$ cat src/rtl/mdu_pkg.sv
// rtl/mdu_pkg.sv - shared ALU/MDU encodings and MDU FSM state type
package mdu_pkg;

    localparam logic [3:0] ALU_ADD  = 4'd0;
    localparam logic [3:0] ALU_SUB  = 4'd1;
    localparam logic [3:0] ALU_AND  = 4'd2;
    localparam logic [3:0] ALU_OR   = 4'd3;
    localparam logic [3:0] ALU_XOR  = 4'd4;
    localparam logic [3:0] ALU_SLL  = 4'd5;
    localparam logic [3:0] ALU_SRL  = 4'd6;
    localparam logic [3:0] ALU_SRA  = 4'd7;

    typedef enum logic [2:0] {
        OP_MUL    = 3'b000,
        OP_MULH   = 3'b001,
        OP_MULHSU = 3'b010,
        OP_MULHU  = 3'b011,
        OP_DIV    = 3'b100,
        OP_DIVU   = 3'b101,
        OP_REM    = 3'b110,
        OP_REMU   = 3'b111
    } mdu_op_e;

    typedef enum logic [2:0] {
        ST_IDLE,
        ST_MUL,
        ST_DIV,
        ST_FIX,
        ST_DONE
    } mdu_state_e;

endpackage

$ cat src/rtl/mdu_div_step.sv
// rtl/mdu_div_step.sv - one combinational restoring-division step
module mdu_div_step (
    input  logic [31:0] rem,
    input  logic [31:0] quo,
    input  logic [31:0] div,
    output logic [31:0] rem_nxt,
    output logic [31:0] quo_nxt
);
    logic [32:0] shifted;
    logic [32:0] diff;
    logic        fits;

    // Shifted partial remainder can exceed 32 bits when the divisor is large.
    assign shifted = {rem, quo[31]};
    assign diff    = shifted - {1'b0, div};
    assign fits    = (shifted >= {1'b0, div});

    assign rem_nxt = fits ? diff[31:0] : shifted[31:0];
    assign quo_nxt = {quo[30:0], fits};

endmodule

$ cat src/rtl/mdu_seq.sv
// rtl/mdu_seq.sv - sequential RV32M multiply/divide unit
module mdu_seq
    import mdu_pkg::*;
#(
    parameter int XLEN = 32
) (
    input  logic            i_clk,
    input  logic            i_rst,
    input  logic            i_valid,
    output logic            o_ready,
    input  logic [2:0]      i_op,
    input  logic [XLEN-1:0] i_a,
    input  logic [XLEN-1:0] i_b,
    input  logic            i_flush,
    output logic            o_done,
    output logic [XLEN-1:0] o_result,
    output logic            o_busy
);
    mdu_state_e  state_q, state_d;
    mdu_op_e     op_q, op_d;
    logic [32:0] a_q, a_d;
    logic [32:0] b_q, b_d;
    logic [31:0] rem_q, rem_d;
    logic [31:0] quo_q, quo_d;
    logic [4:0]  cnt_q, cnt_d;
    logic        qneg_q, qneg_d;
    logic        rneg_q, rneg_d;
    logic [31:0] result_q, result_d;
    logic        done_q, done_d;
    logic        ready_q, ready_d;
    logic        busy_q, busy_d;

    logic        accept;
    logic        div_signed, a_neg, b_neg, a_sext, b_sext;
    logic [31:0] mag_a, mag_b;
    logic [31:0] step_rem, step_quo;
    logic [63:0] prod;

    mdu_div_step u_step (
        .rem     (rem_q),
        .quo     (quo_q),
        .div     (b_q[31:0]),
        .rem_nxt (step_rem),
        .quo_nxt (step_quo)
    );

    // One signed 33x33 product serves all four variants via the extension bit.
    assign prod = $signed({{31{a_q[32]}}, a_q}) * $signed({{31{b_q[32]}}, b_q});

    assign accept     = i_valid && ready_q && !i_flush;
    assign div_signed = !i_op[0];
    assign a_neg      = div_signed && i_a[31];
    assign b_neg      = div_signed && i_b[31];
    assign mag_a      = a_neg ? (32'd0 - i_a) : i_a;
    assign mag_b      = b_neg ? (32'd0 - i_b) : i_b;
    assign a_sext     = (i_op != OP_MULHU) && i_a[31];
    assign b_sext     = ((i_op == OP_MUL) || (i_op == OP_MULH)) && i_b[31];

    always_comb begin
        state_d  = state_q;
        op_d     = op_q;
        a_d      = a_q;
        b_d      = b_q;
        rem_d    = rem_q;
        quo_d    = quo_q;
        cnt_d    = cnt_q;
        qneg_d   = qneg_q;
        rneg_d   = rneg_q;
        result_d = result_q;
        done_d   = 1'b0;

        case (state_q)
            ST_IDLE, ST_DONE: begin
                state_d = ST_IDLE;
                if (accept) begin
                    op_d = mdu_op_e'(i_op);
                    if (!i_op[2]) begin
                        a_d     = {a_sext, i_a};
                        b_d     = {b_sext, i_b};
                        state_d = ST_MUL;
                    end else if (i_b == 32'd0) begin
                        result_d = i_op[1] ? i_a : 32'hFFFF_FFFF;
                        done_d   = 1'b1;
                        state_d  = ST_DONE;
                    end else if (div_signed && i_a == 32'h8000_0000 && i_b == 32'hFFFF_FFFF) begin
                        result_d = i_op[1] ? 32'd0 : 32'h8000_0000;
                        done_d   = 1'b1;
                        state_d  = ST_DONE;
                    end else begin
                        rem_d   = 32'd0;
                        quo_d   = mag_a;
                        b_d     = {1'b0, mag_b};
                        cnt_d   = 5'd31;
                        qneg_d  = a_neg ^ b_neg;
                        rneg_d  = a_neg;
                        state_d = ST_DIV;
                    end
                end
            end
            ST_MUL: begin
                result_d = (op_q == OP_MUL) ? prod[31:0] : prod[63:32];
                done_d   = 1'b1;
                state_d  = ST_DONE;
            end
            ST_DIV: begin
                rem_d = step_rem;
                quo_d = step_quo;
                if (cnt_q == 5'd0) state_d = ST_FIX;
                else               cnt_d   = cnt_q - 5'd1;
            end
            ST_FIX: begin
                if (op_q[1]) result_d = rneg_q ? (32'd0 - rem_q) : rem_q;
                else         result_d = qneg_q ? (32'd0 - quo_q) : quo_q;
                done_d  = 1'b1;
                state_d = ST_DONE;
            end
            default: state_d = ST_IDLE;
        endcase

        if (i_flush) begin
            state_d  = ST_IDLE;
            done_d   = 1'b0;
            result_d = result_q;
        end

        ready_d = (state_d == ST_IDLE) || (state_d == ST_DONE);
        busy_d  = (state_d == ST_MUL) || (state_d == ST_DIV) || (state_d == ST_FIX);
    end

    always_ff @(posedge i_clk or posedge i_rst) begin
        if (i_rst) begin
            state_q  <= ST_IDLE;
            op_q     <= OP_MUL;
            a_q      <= '0;
            b_q      <= '0;
            rem_q    <= '0;
            quo_q    <= '0;
            cnt_q    <= '0;
            qneg_q   <= 1'b0;
            rneg_q   <= 1'b0;
            result_q <= '0;
            done_q   <= 1'b0;
            ready_q  <= 1'b1;
            busy_q   <= 1'b0;
        end else begin
            state_q  <= state_d;
            op_q     <= op_d;
            a_q      <= a_d;
            b_q      <= b_d;
            rem_q    <= rem_d;
            quo_q    <= quo_d;
            cnt_q    <= cnt_d;
            qneg_q   <= qneg_d;
            rneg_q   <= rneg_d;
            result_q <= result_d;
            done_q   <= done_d;
            ready_q  <= ready_d;
            busy_q   <= busy_d;
        end
    end

    assign o_ready  = ready_q;
    assign o_busy   = busy_q;
    assign o_done   = done_q;
    assign o_result = result_q;

endmodule

$ cat config.mk
export PLATFORM = asap7
export DESIGN_NAME = mdu_seq
export DESIGN_NICKNAME = d
export VERILOG_FILES = /design/src/rtl/mdu_pkg.sv /design/src/rtl/mdu_div_step.sv /design/src/rtl/mdu_seq.sv
export SDC_FILE = /design/constraint.sdc
export NUM_CORES = 2
export LEC_CHECK = 0
export BUFFER_PORTS_ARGS = -buffer_cell BUFx4_ASAP7_75t_R
export CORE_MARGIN = 2
export CORE_UTILIZATION = 40
export CORNER = WC
export DETAILED_ROUTE_END_ITERATION = 6
export HOLD_SLACK_MARGIN = 2.0
export PLACE_DENSITY = 0.65
export SLEW_MARGIN = 30
export SYNTH_ARGS = -nofsm -noshare
export SYNTH_HDL_FRONTEND = slang
export SYNTH_SLANG_ARGS = --single-unit
export TNS_END_PERCENT = 20
$ cat constraint.sdc
# times in ps, capacitances in fF
create_clock -name i_clk -period 2270 [get_ports i_clk]
set_input_delay 340.5 -clock i_clk [delete_from_list [all_inputs] [get_ports i_clk]]
set_output_delay 340.5 -clock i_clk [all_outputs]
set_load 0.5 [all_outputs]
==> flow_summary_export.csv <==
group,metric,value,unit
critical_path,crit_top_cell,"FAx1",
synthesis,ys_seq_area_share,8.84,%
critical_path,path_max_fanout,28,
synthesis,ys_ff_latch,177,
synthesis,yosysMostFrequentCell,"INVx1",
floorplanning,ios,106,
clock_tree,cts_tree,"done",
synthesis,synth_top_flop_cell,"DFFASRHQNx1",
routing,ant_nets,0,
sta,relSlewSlack,6.37,%
synthesis,synth.cells.most_frequent,"INVx1 (2044), NOR2x1 (1092), FAx1 (1079)",
clock_tree,cts_buffers,17,
clock_tree,clock-sinks,177,
routing,first_iter_violations,1334,
placement,gp_congestion,0.634,
routing,via_per_inst,7.40,
clock_tree,root_buffer,"BUFx16f",
synthesis,ys_types,41,
global_route,grt_start_max_net_pins,70,
finish,diodes,0,
finish,multi_input_area,572,um^2
sta,fin_hold_ws,82.6,ps
routing,drt-total-wl,20500,um
sta,finalCriticalPeriod,1849,ps
clock_tree,post_cts_resized,0,
clock_tree,hold_buffers,0,
hold_path,hold_path.class,"reg2reg",
finish,fin_cells,7526,
placement,dp.cells,7440,
sta,worstMarginPinSlew,300,ps
critical_path,max_stage_delay,175,ps
floorplanning,rows,160,
floorplanning,die_w,47.6,um
synthesis,synth_top_area_share,29.0,%
global_route,grt_usage,10.9,%
synthesis,avgSynthCellArea,0.108,um^2
synthesis,synth-xor-area-share,10.5,%
routing,routedWlPerCell,2.72,um
synthesis,synthArstFlopShare,100,%
finish,area_delta_synth_final,4.51,%
synthesis,yosys.area_share.simple,23.0,%
placement,dp_hpwl,16800,um
synthesis,synth_compound_area_share,10.9,%
routing,route.m4.wl,3070,um
routing,vias,55700,
critical_path,cp.arrival,1914,ps
clock_tree,cts.path.max_buffers,2,
synthesis,synth_cells,7037,
finish,nNetsFinal,8262,
routing,dr.pass1.iters,7,
global_route,grt_pass1_vias,52800,
critical_path,cp-start-kind,"flop",
critical_path,slowest_stage,"FAx1",
outcome,run_status,"completed",
clock_tree,clk-insertion-delay-late,103,ps
floorplanning,die_area,2260,um^2
sta,period_share,81.5,%
floorplanning,initial_core_util,40.4,%
clock_tree,htreeDepth,4,
synthesis,yosys_warnings,1,
synthesis,synth_comb_area_leader,"adder cells",
finish,register_area,67.1,um^2
global_route,gr-total-overflow,0,
sta,setup_violations,0,
synthesis,synth_top_area_cell,"FAx1",
synthesis,synth_area_leaders,"FAx1 (29%), NOR2x1 (13%), INVx1 (12%), DFFASRHQNx1 (8.8%), XNOR2x2 (6.6%)",
global_route,grt_pass1_wl,30800,um
synthesis,synth-adder-area-share,31.0,%
routing,wl_m2,6240,um
sta,report.final.slew_viol_count,0,
sta,grt_setup_unrepaired,"false",
flow_run,cap_violations,0,
clock_tree,clkTransAtPathRegs,22,ps
placement,io_buffers,105,
clock_tree,cts_setup_buffers,0,
sta,skew,14.2,ps
critical_path,cp.required,2334,ps
sta,hold_viol,0,
routing,dr_wl_m3,10600,um
critical_path,criticalPathCategory,"reg2reg",
finish,final_util,42.2,%
finish,drive_gt1_share,23.4,%
sta,fmax,541,MHz
synthesis,syn-cell-area,759,um^2
routing,drc,0,
floorplanning,core_area,1880,um^2
critical_path,cp-end-kind,"flop",
sta,fin_tns_setup,0,ps
floorplanning,die_h,47.6,um
finish,fillers,9484,
==> cell families after synthesis <==
logic type,Yosys count
xor gates and xnor gates,499
DFF,177
other,1
adders and majority gates,1192
and+or+nand+nor,1966
buffers and inverters,2457
AOI/OAI and AO/OA,745
==> through the flow <==
step	instance area [um^2]	setup WS [ps]
after floorplan	767	323
after global placement	771	446
after detailed placement	773	438
after CTS	783	422
after global routing	793	348
final	793	421
==> sequential cells by signal (all words and copies together) (netlist names) <==
| signal | count |
|---|---|
| o_result | 32 |
| rem_q | 32 |
| o_ready | 1 |
| rneg_q | 1 |
| qneg_q | 1 |
| cnt_q | 5 |
| state_q | 2 |
| a_q | 33 |
| op_q | 3 |
| b_q | 33 |
| o_busy | 1 |
| o_done | 1 |
| quo_q | 32 |
==> critical path: cells and delay by family (launching register included) <==
family,cells,cell delay (ps)
AO/OA/AOI/OAI,6,263
flip-flops,1,144
XOR/XNOR,2,148
buffers and inverters,6,277
adder cells (fa/ha/maj),8,782
AND/OR/NAND/NOR,4,165
==> per-layer routing <==
layer  vias up  track usage (%)  part of all wire, %
M6           2                0               0.0098
M4         330             4.00                   15
M3        4305             23.3                   52
M7           -           0.0755                0.083
M1       18000                -                    -
M5           4             1.78                  2.4
M2       33000             23.7                   30
==> path summary, 6_finish.rpt <==
check	cells past startpoint	slack (ps)	to	startpoint
max reg2reg	26	421	o_result[19]	a_q[5]
max	26	421	o_result[19]	a_q[5]
min reg2reg	1	83	cnt_q[2]	cnt_q[2]
min	1	83	cnt_q[2]	cnt_q[2]
max in group asynchronous	5	1744	o_result[14]	i_rst
min in group asynchronous	2	292	quo_q[3]	i_rst
==> layout make-up <==
class | count | share of cell area [%]
multi-input combinational | 4402 | 72.2
inverter | 2047 | 11.3
sequential | 177 | 8.46
timing repair buffer | 290 | 4.32
tap | 401 | 1.47
tie | 177 | 0.976
clock buffer | 18 | 0.932
clock inverter | 14 | 0.375
==> cells in the final DEF (no fill, tap or decap), types with 19 or more instances in the layout <==
master,count
INVx1,2040
NOR2x1,1092
FAx1,1079
XNOR2x2,314
OA21x2,247
AND2x2,200
XOR2x2,185
OR2x2,184
DFFASRHQNx1,177
TIEHIx1,177
NAND2x1,174
AO21x1,168
MAJx2,113
OR3x1,113
BUFx4,105
AND3x1,104
OAI21x1,101
BUFx2,66
OA211x2,50
AOI21x1,38
BUFx6f,33
AND4x1,32
AO221x1,29
OR4x1,29
OA22x2,29
BUFx5,29
BUFx3,26
AO22x1,23
AND5x1,19
Power is not shown: default switching activity piles up to over one toggle a cycle in this logic, so the estimate is an artifact.
